## src/rtl/coco_kbd_pkg.sv

```systemverilog
// Shared types, matrix geometry and the set-2 scancode to CoCo 3 matrix map
// for the keyboard matrix block.
package coco_kbd_pkg;

  localparam int ROWS      = 7;
  localparam int COLS      = 8;
  localparam int SHIFT_ROW = 6;
  localparam int SHIFT_COL = 7;
  localparam int SHIFT_IDX = SHIFT_ROW * COLS + SHIFT_COL;

  typedef enum logic [1:0] {
    ST_IDLE,
    ST_LOOKUP,
    ST_APPLY
  } kbd_state_t;

  typedef struct packed {
    logic       press;
    logic       ext;
    logic [7:0] code;
  } kbd_event_t;

  typedef struct packed {
    logic       hit;
    logic [2:0] row;
    logic [2:0] col;
    logic       lsh;
    logic       rsh;
  } kbd_pos_t;

  // Positions are written in octal as row,col so each entry reads like the layout table.
  function automatic kbd_pos_t ps2_to_coco(input logic ext, input logic [7:0] code);
    kbd_pos_t   p;
    logic [5:0] rc;
    p     = '0;
    rc    = '0;
    p.hit = 1'b1;
    if (ext) begin
      case (code)
        8'h75:   rc = 6'o33;
        8'h72:   rc = 6'o34;
        8'h6B:   rc = 6'o35;
        8'h74:   rc = 6'o36;
        8'h5A:   rc = 6'o60;
        8'h6C:   rc = 6'o61;
        default: p.hit = 1'b0;
      endcase
    end else begin
      case (code)
        8'h54: rc = 6'o00;  8'h1C: rc = 6'o01;  8'h32: rc = 6'o02;  8'h21: rc = 6'o03;
        8'h23: rc = 6'o04;  8'h24: rc = 6'o05;  8'h2B: rc = 6'o06;  8'h34: rc = 6'o07;
        8'h33: rc = 6'o10;  8'h43: rc = 6'o11;  8'h3B: rc = 6'o12;  8'h42: rc = 6'o13;
        8'h4B: rc = 6'o14;  8'h3A: rc = 6'o15;  8'h31: rc = 6'o16;  8'h44: rc = 6'o17;
        8'h4D: rc = 6'o20;  8'h15: rc = 6'o21;  8'h2D: rc = 6'o22;  8'h1B: rc = 6'o23;
        8'h2C: rc = 6'o24;  8'h3C: rc = 6'o25;  8'h2A: rc = 6'o26;  8'h1D: rc = 6'o27;
        8'h22: rc = 6'o30;  8'h35: rc = 6'o31;  8'h1A: rc = 6'o32;  8'h66: rc = 6'o35;
        8'h29: rc = 6'o37;
        8'h45: rc = 6'o40;  8'h16: rc = 6'o41;  8'h1E: rc = 6'o42;  8'h26: rc = 6'o43;
        8'h25: rc = 6'o44;  8'h2E: rc = 6'o45;  8'h36: rc = 6'o46;  8'h3D: rc = 6'o47;
        8'h3E: rc = 6'o50;  8'h46: rc = 6'o51;  8'h52: rc = 6'o52;  8'h4C: rc = 6'o53;
        8'h41: rc = 6'o54;  8'h4E: rc = 6'o55;  8'h49: rc = 6'o56;  8'h4A: rc = 6'o57;
        8'h5A: rc = 6'o60;  8'h76: rc = 6'o62;  8'h11: rc = 6'o63;  8'h14: rc = 6'o64;
        8'h05: rc = 6'o65;  8'h06: rc = 6'o66;
        8'h12: begin rc = 6'o67; p.lsh = 1'b1; end
        8'h59: begin rc = 6'o67; p.rsh = 1'b1; end
        default: p.hit = 1'b0;
      endcase
    end
    p.row = rc[5:3];
    p.col = rc[2:0];
    return p;
  endfunction

endpackage

```

## src/rtl/coco_keymatrix_toggle_sync.sv

```systemverilog
// Synchronizes the hps_io event toggle and flags each change as a one-cycle pulse.
// Pulses stay masked after reset until the previous-value register has caught up.
module toggle_sync #(
  parameter int SYNC_STAGES = 2
) (
  input  logic clk_sys,
  input  logic reset,
  input  logic tog,
  output logic pulse
);

  localparam int AW = $clog2(SYNC_STAGES + 2);
  localparam logic [AW-1:0] ARM_DONE = AW'(SYNC_STAGES + 1);

  logic [SYNC_STAGES-1:0] sync_q;
  logic                   prev_q;
  logic [AW-1:0]          arm_q;

  always_ff @(posedge clk_sys or posedge reset) begin
    if (reset) begin
      sync_q <= '0;
      prev_q <= 1'b0;
      arm_q  <= '0;
    end else begin
      sync_q <= (sync_q << 1) | SYNC_STAGES'(tog);
      prev_q <= sync_q[SYNC_STAGES-1];
      if (arm_q != ARM_DONE) arm_q <= arm_q + 1'b1;
    end
  end

  assign pulse = (arm_q == ARM_DONE) && (sync_q[SYNC_STAGES-1] != prev_q);

endmodule

```

## src/rtl/coco_keymatrix.sv

```systemverilog
// Decoded PS/2 key events to CoCo 3 7x8 keyboard matrix with registered,
// active-low row returns for the PIA column strobes.
//
// state     | meaning
// ST_IDLE   | waiting for a pending event; moves it into the working register
// ST_LOOKUP | scancode mapped to matrix position
// ST_APPLY  | matrix and shift flags updated, key_valid raised on a change
module coco_keymatrix
  import coco_kbd_pkg::*;
#(
  parameter int SYNC_STAGES       = 2,
  parameter bit AUTOREPEAT_IGNORE = 1'b1
) (
  input  logic        clk_sys,
  input  logic        reset,
  input  logic [10:0] ps2_key,
  input  logic        clear_all,
  input  logic [7:0]  col_n,
  output logic [6:0]  row_n,
  output logic        key_valid,
  output logic [55:0] matrix
);

  kbd_state_t state_q, state_d;
  kbd_event_t pend_evt_q, evt_q;
  kbd_pos_t   pos_q;
  logic       pend_valid_q;
  logic       evt_pulse;
  logic       lsh_q, rsh_q, lsh_d, rsh_d;
  logic [55:0] mat_d;
  logic [5:0]  idx;
  logic        kv_d;

  toggle_sync #(.SYNC_STAGES(SYNC_STAGES)) u_sync (
    .clk_sys (clk_sys),
    .reset   (reset),
    .tog     (ps2_key[10]),
    .pulse   (evt_pulse)
  );

  always_ff @(posedge clk_sys or posedge reset) begin
    if (reset) state_q <= ST_IDLE;
    else       state_q <= state_d;
  end

  always_comb begin
    state_d = state_q;
    case (state_q)
      ST_IDLE:   if (pend_valid_q) state_d = ST_LOOKUP;
      ST_LOOKUP: state_d = ST_APPLY;
      ST_APPLY:  state_d = ST_IDLE;
      default:   state_d = ST_IDLE;
    endcase
    if (clear_all) state_d = ST_IDLE;
  end

  // Next matrix contents for the APPLY step; shift bit is always the OR of both flags.
  always_comb begin
    lsh_d = lsh_q;
    rsh_d = rsh_q;
    mat_d = matrix;
    idx   = {pos_q.row, pos_q.col};
    if (pos_q.hit) begin
      if (pos_q.lsh)      lsh_d = evt_q.press;
      else if (pos_q.rsh) rsh_d = evt_q.press;
      else                mat_d[idx] = evt_q.press;
      mat_d[SHIFT_IDX] = lsh_d | rsh_d;
    end
    kv_d = (mat_d != matrix) || (!AUTOREPEAT_IGNORE && pos_q.hit && evt_q.press);
  end

  always_ff @(posedge clk_sys or posedge reset) begin
    if (reset) begin
      pend_valid_q <= 1'b0;
      pend_evt_q   <= '0;
      evt_q        <= '0;
      pos_q        <= '0;
      lsh_q        <= 1'b0;
      rsh_q        <= 1'b0;
      matrix       <= '0;
      key_valid    <= 1'b0;
    end else if (clear_all) begin
      pend_valid_q <= 1'b0;
      lsh_q        <= 1'b0;
      rsh_q        <= 1'b0;
      matrix       <= '0;
      key_valid    <= 1'b0;
    end else begin
      key_valid <= 1'b0;
      // A fresh event overwrites anything still pending.
      if (evt_pulse) begin
        pend_valid_q <= 1'b1;
        pend_evt_q   <= ps2_key[9:0];
      end else if (state_q == ST_IDLE && pend_valid_q) begin
        pend_valid_q <= 1'b0;
      end
      if (state_q == ST_IDLE && pend_valid_q) evt_q <= pend_evt_q;
      if (state_q == ST_LOOKUP) pos_q <= ps2_to_coco(evt_q.ext, evt_q.code);
      if (state_q == ST_APPLY) begin
        matrix    <= mat_d;
        lsh_q     <= lsh_d;
        rsh_q     <= rsh_d;
        key_valid <= kv_d;
      end
    end
  end

  always_ff @(posedge clk_sys or posedge reset) begin
    if (reset) begin
      row_n <= '1;
    end else begin
      for (int r = 0; r < ROWS; r++)
        row_n[r] <= ~|(matrix[r*COLS +: COLS] & ~col_n);
    end
  end

endmodule
```

## config.mk

```make
export PLATFORM = asap7
export DESIGN_NAME = coco_keymatrix
export DESIGN_NICKNAME = d
export VERILOG_FILES = /design/src/rtl/coco_kbd_pkg.sv /design/src/rtl/coco_keymatrix_toggle_sync.sv /design/src/rtl/coco_keymatrix.sv
export SDC_FILE = /design/constraint.sdc
export NUM_CORES = 1
export LEC_CHECK = 0
export ABC_AREA = 0
export BUFFER_PORTS_ARGS = -buffer_cell BUFx2_ASAP7_75t_R
export CELL_PAD_IN_SITES_DETAIL_PLACEMENT = 1
export CELL_PAD_IN_SITES_GLOBAL_PLACEMENT = 2
export CORE_UTILIZATION = 44
export CORNER = BC
export CTS_BUF_LIST = BUFx4_ASAP7_75t_R
export CTS_CLUSTER_DIAMETER = 50
export CTS_CLUSTER_SIZE = 8
export DETAILED_ROUTE_END_ITERATION = 10
export PLACE_DENSITY = 0.95
export SETUP_SLACK_MARGIN = 50.0
export SKIP_LAST_GASP = 1
export SYNTH_ARGS = -nofsm -noshare
export SYNTH_HDL_FRONTEND = slang
export SYNTH_HIERARCHICAL = 1
export SYNTH_MINIMUM_KEEP_SIZE = 0
export SYNTH_SLANG_ARGS = --single-unit
```

## constraint.sdc

```tcl
# times in ps, capacitances in fF
create_clock -name clk_sys -period 484 [get_ports clk_sys]
set_input_delay 48.4 -clock clk_sys [delete_from_list [all_inputs] [get_ports clk_sys]]
set_output_delay 48.4 -clock clk_sys [all_outputs]
set_load 3 [all_outputs]
```

==> flow_summary_export.csv, run 1 <==
group,metric,value,unit
detailed_routing,wire_per_inst,3.09,µm
yosys,synth_top_area_cell,"DFFASRHQNx1",
timing,timing.setup.tns,0,ps
timing,fin_crit_sh,69.5,%
detailed_routing,vias,9482,
finish,n_fill_cell,1693,
setup_path,worstPathRequired,533,ps
die,io_pins,86,
placement,dp_slack,159,ps
detailed_routing,remaining_drc_errors,0,
yosys,synth_common_cells,"DFFASRHQNx1, INVx1, AND3x1",
detailed_routing,first_pass_iters,4,
run_status,status,"complete, no violations",
pwr,peakVddDrop,2370,µV
clocking,cts.reportedPaths.clkPinSlew,24,ps
finish,area.growth.synth_to_final,11.7,%
die,core_area,239,µm²
min_path,hold_class,"in2reg",
clocking,cts_root_buf,"BUFx4",
grt,track_usage,12.9,%
setup_path,r2r_slack,148,ps
timing,max_slew_margin,29.7,%
yosys,avgSynthCellArea,0.131,µm²
setup_path,endpoint_kind,"flop",
die,initial_utilization,44.6,%
timing,fin_skew,6.08,ps
pwr,powerDensity,6300,mW/mm²
timing,tightest_slew,225,ps
yosys,synth_seq_area_share,36.7,%
timing,rsz0062_at_grt,"no",
grt,grt_pass1_wl,4.93,mm
clocking,insertion_delay,55,ps
timing,clock.fmax,2970,MHz
yosys,async_flop_share,100,%
yosys,synth_top_area_share,36.7,%
grt,grt_max_degree,53,
clocking,cts_resized,0,
grt,overflow,0,
detailed_routing,drt_iter0_markers,351,
job,maxCapViolations,0,
grt,grt_pass1_vias,8253,
yosys,ys_types,42,
placement,dp.final_hpwl,2.36,mm
yosys,yosysMostFrequentCell,"DFFASRHQNx1",
detailed_routing,vias_per_cell,8.76,
setup_path,startpoint_type,"flop",
detailed_routing,drt_wl_total,3.34,mm
placement,portBuffers,85,
finish,drive_above_1_share,25.6,%
clocking,cts_tree,"done",
timing,setup_violations,0,
setup_path,arrival,385,ps
yosys,syn_area,106,µm²
yosys,synth-seq-cells,103,
detailed_routing,antenna_left,0,
clocking,cts.sinks,103,
yosys,ys_warn_count,33,
die,fp.dieW,17.5,µm
finish,nets,985,
yosys,netlist_instances,815,
die,fp.dieH,17.5,µm
clocking,cts_buffers,9,
die,num_rows,57,
timing,timing_hold_violations_final,0,
clocking,cts.path.max_buffers,2,
setup_path,path_max_fanout,21,
timing,drv_slew,0,
placement,gp_congestion,0.664,
yosys,yosys-top-cells-area,"DFFASRHQNx1, AND3x1, AO21x1, OR3x1, INVx1",
finish,antenna_cells,0,
setup_path,critical_path_class,"reg2reg",
timing,period_needed,336,ps
die,die_area,308,µm²
pwr,cellLeakagePower,65.0,nW
yosys,synth_ff_type,"DFFASRHQNx1",
timing,worst_slack,148,ps
clocking,cts_htree_levels,3,
-- per-layer routing --
layer  wire length [µm]  track usage [%]  vias up
M5                   63             2.23        0
M7                    0                0        -
M4                  436             2.96       78
M2                 1120             29.9     5253
M3                 1720             27.6      914
M1                    -                -     3237
M6                    0                0        0
-- placed cells by master, fill, tap and decap left out, types with 19 or more instances in the layout --
| cell type | instances |
|---|---|
| TIEHIx1 | 103 |
| OA22x2 | 28 |
| AO32x1 | 27 |
| AO33x2 | 20 |
| OR3x1 | 59 |
| AO21x1 | 72 |
| AND3x1 | 73 |
| BUFx2 | 87 |
| AND4x1 | 31 |
| AO22x1 | 20 |
| AOI21x1 | 30 |
| OR4x1 | 19 |
| DFFASRHQNx1 | 103 |
| INVx1 | 95 |
| OA21x2 | 33 |
| AND2x2 | 27 |
| NAND2x1 | 37 |
-- metrics by stage --
| stage | utilization (%) | area, µm² | hold WS, ps | cells | total power (W) |
|---|---|---|---|---|---|
| finish | 49.8 | 119 | 4.38 | 1082 | 0.000749 |
| global route | 49.8 | 119 | 2.75 | 1082 | 0.000768 |
| CTS | 49.8 | 119 | 4.13 | 1082 | 0.000744 |
| detailed placement | 48.8 | 116 | 31.3 | 1064 | 0.000565 |
| global placement | 48.8 | 116 | 31.0 | 1064 | 0.000563 |
| floorplan | - | 111 | 30.8 | 916 | 0.000541 |
-- critical path, stage by stage (launching register included) --
cell,delay [ps]
DFFASRHQNx1,77
INVx1,37
AND5x1,58
AO33x2,51
AO221x1,22
OR5x1,29
OR5x1,35
OA31x2,18
-- registers in the layout, summed over array words and instances, names as in the netlist --
signal / cells
lsh_q: 1
pend_valid_q: 1
idx: 6
pend_evt_q: 10
rsh_q: 1
evt_q: 10
u_sync/arm_q: 2
u_sync/prev_q: 1
pos_q: 3
row_n: 7
state_q: 2
key_valid: 1
u_sync/sync_q: 2
matrix: 56
-- cells by family (layout without fill, tap and decap cells) --
kind of cell              Yosys count  count (layout)  share of synthesized area, %
and+or+nand+nor                   285             285                          25.1
AOI/OAI and AO/OA                 265             265                          29.0
DFF                               103             103                          36.7
other                               2             103                        0.0822
buffers and inverters             155             207                          8.29
xor gates and xnor gates            5               5                         0.768
-- worst paths after layout --
kind | cells after the start | to | startpoint
max | 7 | key_valid | pos_q[8]
min | 2 | u_sync/sync_q[0] | ps2_key[10]
max reg2reg | 7 | key_valid | pos_q[8]
min reg2reg | 1 | u_sync/sync_q[1] | u_sync/sync_q[0]
max in group asynchronous | 3 | row_n[2] | reset
min in group asynchronous | 3 | u_sync/sync_q[0] | reset
-- power by group --
part | switching [W] | leakage, nW | internal [W]
combinational | 0.000170 | 52.6 | 0.0000899
sequential | 0.0000586 | 11.2 | 0.000246
clock | 0.000124 | 1.23 | 0.0000601
-- repair_timing --
| item | in CTS | in global routing |
|---|---|---|
| endpoints found under the hold margin | 6 | 0 |
| hold buffers | 2 | 0 |
| setup buffers | 0 | 0 |
-- layout make-up --
class                   instances  area, µm²  share of cell area [%]
flip-flops and latches        103       39.0                    32.9
inverters                      99       4.39                    3.70
tie cells                     103       4.51                    3.79
multi-input cells             555       58.4                    49.2
well taps                     114       3.32                    2.80
clock inverters                 6       1.22                    1.03
clock buffers                  10       1.02                   0.859
repair buffers                 92       6.84                    5.76
No activity file was read; power rests on OpenSTA's default activity.
==> run 2: changes to the inputs <==
--- a/config.mk
+++ b/config.mk
@@ -5,17 +5,17 @@
 export SDC_FILE = /design/constraint.sdc
 export NUM_CORES = 1
 export LEC_CHECK = 0
-export ABC_AREA = 0
+export ABC_AREA = 1
 export BUFFER_PORTS_ARGS = -buffer_cell BUFx2_ASAP7_75t_R
 export CELL_PAD_IN_SITES_DETAIL_PLACEMENT = 1
 export CELL_PAD_IN_SITES_GLOBAL_PLACEMENT = 2
-export CORE_UTILIZATION = 44
+export CORE_UTILIZATION = 37
 export CORNER = BC
 export CTS_BUF_LIST = BUFx4_ASAP7_75t_R
 export CTS_CLUSTER_DIAMETER = 50
 export CTS_CLUSTER_SIZE = 8
 export DETAILED_ROUTE_END_ITERATION = 10
-export PLACE_DENSITY = 0.95
+export PLACE_DENSITY = 0.87
 export SETUP_SLACK_MARGIN = 50.0
 export SKIP_LAST_GASP = 1
 export SYNTH_ARGS = -nofsm -noshare
==> constraint.sdc (replaced) <==
# times in ps, capacitances in fF
create_clock -name clk_sys -period 285 [get_ports clk_sys]
set_input_delay 28.5 -clock clk_sys [delete_from_list [all_inputs] [get_ports clk_sys]]
set_output_delay 28.5 -clock clk_sys [all_outputs]
set_load 3 [all_outputs]
==> run 2 against run 1 <==
Area after synthesis rose by 20%; combinational power rose to 4.7 times the previous value; via count rose by 10%; critical endpoint unchanged.
==> flow_summary_export.csv, run 2 <==
group,metric,value,unit
finish,nets,1298,
yosys,synth_top_area_cell,"DFFASRHQNx1",
timing,clock.fmax,4170,MHz
placement,postPlaceCellArea,140,µm²
pwr,seqPwrFrac,23.2,%
die,fp.dieW,20.5,µm
detailed_routing,antenna_left,0,
pwr,powerDensity,12900,mW/mm²
setup_path,critical_path_class,"reg2reg",
timing,fin_crit_sh,84.2,%
detailed_routing,vias_per_cell,7.38,
yosys,yosysMostFrequentCell,"NAND2x1",
pwr,peakVddDrop,4410,µV
timing,max_slew_margin,50.8,%
grt,track_usage,9.76,%
pwr,clkPwrFrac,15.5,%
placement,dp.final_hpwl,2.53,mm
detailed_routing,first_pass_iters,4,
clocking,cts.reportedPaths.clkPinSlew,25,ps
yosys,synth_top_area_share,30.7,%
yosys,ys_types,39,
die,fp.dieH,20.5,µm
grt,grt_util_m3,21.0,%
timing,rsz0062_at_grt,"yes",
setup_path,startpoint_type,"flop",
grt,grt_pass1_vias,9517,
die,core_area,339,µm²
pwr,p_sw_share,53.2,%
die,die_area,422,µm²
setup_path,endpoint_kind,"flop",
yosys,avgSynthCellArea,0.126,µm²
yosys,synth-seq-cells,103,
finish,stdcell_area,155,µm²
yosys,ys_warn_count,33,
pwr,power_frac_comb,61.3,%
die,io_pins,86,
grt,grt_max_degree,58,
detailed_routing,wire_per_inst,2.46,µm
finish,area.growth.synth_to_final,22.3,%
grt,gr-usage-m2,22.8,%
clocking,cts_buffers,9,
finish,antenna_cells,0,
job,maxCapViolations,0,
timing,drv_slew,0,
timing,setup_violations,0,
detailed_routing,remaining_drc_errors,0,
clocking,insertion_delay,53,ps
clocking,cts.path.max_buffers,2,
timing,timing.setup.tns,0,ps
placement,dp_slack,22.6,ps
pwr,p_int,0.000940,W
detailed_routing,drt_wl_total,3.49,mm
grt,overflow,0,
timing,timing_hold_violations_final,0,
clocking,cts.sinks,103,
yosys,yosys-top-cells-area,"DFFASRHQNx1, NAND2x1, NOR2x1, AOI21x1, OAI21x1",
setup_path,arrival,280,ps
grt,use_m4,1.96,%
clocking,cts_htree_levels,3,
run_status,status,"complete, no violations",
detailed_routing,vias,10500,
finish,layout_common_cells,"NAND2x1, BUFx2, INVx1",
clocking,cts_tree,"done",
timing,fin_skew,4.24,ps
timing,worst_slack,45.1,ps
timing,tightest_slew,157,ps
detailed_routing,drt_iter0_markers,222,
placement,portBuffers,85,
yosys,synth_ff_type,"DFFASRHQNx1",
grt,gr-max-usage-layer,"M2",
min_path,hold_class,"in2reg",
finish,largest-register,"matrix",
die,initial_utilization,37.5,%
setup_path,path_max_fanout,3,
setup_path,worstPathRequired,325,ps
die,num_rows,68,
yosys,syn_area,127,µm²
finish,drive_above_1_share,27.6,%
finish,largest_register_ffs,56,
yosys,async_flop_share,100,%
yosys,synth_common_cells,"NAND2x1, NOR2x1, INVx1",
grt,grt_pass1_wl,5.28,mm
pwr,switching_power,0.00107,W
pwr,cellLeakagePower,92.4,nW
finish,reg_top3,"matrix: 56 flops, evt_q: 10 flops, pend_evt_q: 10 flops",
yosys,synth_seq_area_share,30.7,%
clocking,cts_root_buf,"BUFx4",
timing,period_needed,240,ps
finish,final_common_cell,"NAND2x1",
yosys,netlist_instances,1011,
placement,gp_congestion,0.613,
## run 2: kinds of logic (layout without fill, tap and decap cells)
logic type                Yosys count  after routing  share of synthesized area [%]
xor gates and xnor gates            1              1                          0.138
other                               2            103                         0.0688
AOI/OAI and AO/OA                 325            325                           29.0
and+or+nand+nor                   399            399                           31.6
buffers and inverters             181            350                           8.50
DFF                               103            103                           30.7
## run 2: layer usage
metal  wire length [µm]  vias to the layer above
M4                  291                       68
M2                 1270                     5977
M1                    -                     3826
M6                    0                        0
M5                   57                        0
M7                    0                        -
M3                 1870                      581
## run 2: cell type report
class | instances | area, µm²
fillers | 2256 | 184
inverters | 129 | 6.09
tie cells | 103 | 4.51
multi-input cells | 725 | 82.3
flip-flops and latches | 103 | 39.0
clock inverters | 7 | 0.904
clock buffers | 9 | 0.919
well taps | 136 | 3.97
repair buffers | 205 | 17.8
## run 2: timing repair
item	CTS	global route
gates resized for setup	33	37
setup buffers	30	34
endpoints found under the setup margin	11	3
hold endpoints to repair	44	0
pin swaps	14	29
hold buffers	27	0
## run 2: worst max-delay path: stages, from the launching register on
cell         delay (ps)
DFFASRHQNx1          56
BUFx3                22
NOR2x2               12
NAND2x2              12
BUFx3                16
NOR3x1               18
AOI21x1              11
NOR2x1               11
NOR2x1               10
NAND2x1              11
NOR2x1               13
NAND2x1              11
NOR2x1               12
AOI21x1               9
## run 2: path summary, 6_finish.rpt
check                                  from               end  slack, ps  depth (start not counted)
setup reg to reg                     idx[2]         key_valid         45                         13
hold / removal                     col_n[3]          row_n[6]          3                          4
hold reg to reg            u_sync/sync_q[0]  u_sync/sync_q[1]         32                          1
setup / recovery                     idx[2]         key_valid         45                         13
max in group asynchronous             reset          row_n[1]        195                          4
min in group asynchronous             reset     pend_evt_q[9]          9                          3
## run 2: power groups by stage
stage / logic, W / clock network (W) / registers, W
CTS: 0.00105 / 0.000319 / 0.000464
detailed placement: 0.000830 / 0 / 0.000520
floorplan: 0.000806 / 0 / 0.000475
finish: 0.00123 / 0.000312 / 0.000466
global placement: 0.000827 / 0 / 0.000518
global route: 0.00127 / 0.000335 / 0.000470
## run 2: through the flow
stage	std cells	util (%)	hold WS, ps	power, W
global placement	1310	41.3	29.6	0.00134
CTS	1383	44.1	0.414	0.00184
floorplan	1112	-	18.5	0.00128
detailed placement	1310	41.3	30.1	0.00135
global route	1417	45.9	0.435	0.00207
finish	1417	45.9	3.42	0.00201
==> run 3: changes to the inputs <==
--- a/config.mk
+++ b/config.mk
@@ -5,17 +5,17 @@
 export SDC_FILE = /design/constraint.sdc
 export NUM_CORES = 1
 export LEC_CHECK = 0
-export ABC_AREA = 1
+export ABC_AREA = 0
 export BUFFER_PORTS_ARGS = -buffer_cell BUFx2_ASAP7_75t_R
 export CELL_PAD_IN_SITES_DETAIL_PLACEMENT = 1
 export CELL_PAD_IN_SITES_GLOBAL_PLACEMENT = 2
-export CORE_UTILIZATION = 37
+export CORE_UTILIZATION = 40
 export CORNER = BC
 export CTS_BUF_LIST = BUFx4_ASAP7_75t_R
 export CTS_CLUSTER_DIAMETER = 50
 export CTS_CLUSTER_SIZE = 8
 export DETAILED_ROUTE_END_ITERATION = 10
-export PLACE_DENSITY = 0.87
+export PLACE_DENSITY = 0.89
 export SETUP_SLACK_MARGIN = 50.0
 export SKIP_LAST_GASP = 1
 export SYNTH_ARGS = -nofsm -noshare
==> constraint.sdc (replaced) <==
# times in ps, capacitances in fF
create_clock -name clk_sys -period 230 [get_ports clk_sys]
set_input_delay 23 -clock clk_sys [delete_from_list [all_inputs] [get_ports clk_sys]]
set_output_delay 23 -clock clk_sys [all_outputs]
set_load 3 [all_outputs]
==> run 3 against run 2 <==
The flow now finishes with violations (negative setup slack); combinational power is 19% lower; maximum frequency shrank 1.7%; sequential power rose by 20%; first-iteration DRC count is 76% higher; non-clock buffer count up 72; sequential cell count did not move; utilization up 7.1 points; final cell count down 10%; clock skew rose by 2.6 ps; worst setup slack got worse by 59 ps; sequential share of layout area grew 2.9 points.
==> flow_summary_export.csv, run 3 (synthesis gave the netlist of run 1 again) <==
group,metric,value,unit
job,maxCapViolations,0,
grt,grt_max_degree,29,
detailed_routing,wire_per_inst,2.99,µm
setup_path,path_max_fanout,7,
pwr,cellLeakagePower,88.1,nW
placement,post-place-cells,1183,
setup_path,worstPathRequired,280,ps
placement,portBuffers,85,
pwr,powerDensity,14000,mW/mm²
finish,layoutNonFillerInstCount,1273,
grt,grt_pass1_wl,5.54,mm
placement,gp_congestion,0.661,
timing,fin_hold_ws,2.40,ps
finish,largest-register,"matrix",
timing,tightest_slew,114,ps
timing,fin_crit_sh,106,%
pwr,peakVddDrop,5590,µV
placement,dp.final_hpwl,2.77,mm
setup_path,path_cells,"BUFx3, BUFx6f, AND4x1, AO33x2, OR3x1, OR4x1, OR4x1, OA31x2",
setup_path,startpoint_type,"flop",
detailed_routing,drt_wl_total,3.80,mm
setup_path,cpMostUsedCell,"OR4x1",
clocking,cts.path.max_buffers,2,
grt,grt_pass1_vias,9384,
setup_path,crit_slowest_cell,"DFFASRHQNx1",
finish,layout_common_cells,"BUFx3, BUFx2, DFFASRHQNx1, TIEHIx1, INVx1",
finish,final_common_cell,"BUFx3",
die,die_area,335,µm²
clocking,cts_htree_levels,3,
finish,antenna_cells,0,
timing,fin_skew,6.83,ps
clocking,cts.sinks,103,
clocking,insertion_delay,54,ps
detailed_routing,first_pass_iters,4,
finish,area.growth.synth_to_final,31.2,%
timing,period_needed,244,ps
die,core_area,263,µm²
finish,reg_top3,"matrix: 56 flops, evt_q: 10 flops, pend_evt_q: 10 flops",
detailed_routing,antenna_left,0,
die,initial_utilization,40.4,%
setup_path,slowest_delay,54,ps
detailed_routing,remaining_drc_errors,0,
detailed_routing,vias_per_cell,8.08,
timing,timing.setup.tns,-14.2,ps
detailed_routing,drt_iter0_markers,390,
setup_path,critical_path_class,"reg2reg",
grt,track_usage,13.2,%
die,io_pins,86,
run_status,violations,"negative setup slack",
min_path,hold_class,"in2async",
timing,max_slew_margin,64.4,%
finish,n_fill_cell,1885,
clocking,cts_tree,"done",
finish,nets,1170,
timing,setup_violations,1,
clocking,cts.reportedPaths.clkPinSlew,26,ps
clocking,cts_root_buf,"BUFx4",
setup_path,arrival,295,ps
grt,overflow,0,
finish,drive_above_1_share,42.2,%
timing,drv_slew,0,
timing,timing_hold_violations_final,0,
die,fp.dieH,18.3,µm
timing,worst_slack,-14.2,ps
timing,rsz0062_at_grt,"yes",
run_status,status,"complete, but fails checks",
setup_path,endpoint_kind,"flop",
finish,largest_register_ffs,56,
timing,clock.fmax,4100,MHz
detailed_routing,vias,10300,
die,num_rows,60,
clocking,cts_buffers,9,
die,fp.dieW,18.3,µm
## run 3: cell count changes in the layout (fill, tap and decap cells not counted), moves of 28 or more
cell,change
NAND2x1,-109
AND3x1,+44
OAI21x1,-52
NOR2x1,-100
OA22x2,+28
OR3x1,+56
BUFx3,+58
AOI21x1,-44
## run 3: worst max-delay path, delay by kind of cell (launching register included)
kind / cells / cell delay, ps
simple gates: 4 / 99
buf+inv: 2 / 33
flops: 1 / 54
compound gates: 2 / 55
## run 3: metrics by stage
step | area [µm²] | setup slack (ps) | utilization (%) | total power (W)
after global placement | 128 | -7.55 | 48.6 | 0.00139
after CTS | 138 | -10.4 | 52.2 | 0.00189
after detailed placement | 128 | -10.6 | 48.6 | 0.00140
after floorplan | 112 | -9.30 | - | 0.00117
final | 140 | -14.2 | 53.0 | 0.00195
after global routing | 140 | -18.2 | 53.0 | 0.00200
## run 3: final timing paths
check,end,cells after the start,slack (ps),start
setup / recovery,key_valid,8,-14,idx[4]
hold / removal,matrix[4],3,2,reset
setup reg to reg,key_valid,8,-14,idx[4]
hold reg to reg,u_sync/sync_q[1],1,32,u_sync/sync_q[0]
max in group asynchronous,evt_q[0],4,163,reset
min in group clk_sys,pend_evt_q[8],4,3,ps2_key[8]
## run 3: final cells by class
type,count,area [µm²],area share (%)
repair buffers,277,24.7,17.7
inverters,99,4.62,3.31
multi-input cells,555,60.9,43.6
tie cells,103,4.51,3.23
flip-flops and latches,103,39.0,28.0
clock buffers,9,0.919,0.658
well taps,120,3.50,2.51
clock inverters,7,1.34,0.961
## run 3: layer usage
layer / vias up / wire (µm) / GRT usage, %
M2: 5722 / 1250 / 28.3
M3: 852 / 2020 / 29.5
M1: 3607 / - / -
M5: 0 / 116 / 3.03
M4: 108 / 415 / 2.89
M7: - / 0 / 0
M6: 0 / 0 / 0
## run 3: power breakdown
part | switching (W) | internal (W)
clock network | 0.000278 | 0.000123
registers | 0.0000442 | 0.000517
logic | 0.000533 | 0.000459
## run 3: what timing repair did
item | in CTS | in global routing
pin swaps | 44 | 26
gates resized for setup | 56 | 23
cloned | 1 | 1
endpoints found under the hold margin | 31 | 1
endpoints found under the setup margin | 74 | 72
hold buffers | 27 | 1
setup buffers | 32 | 12
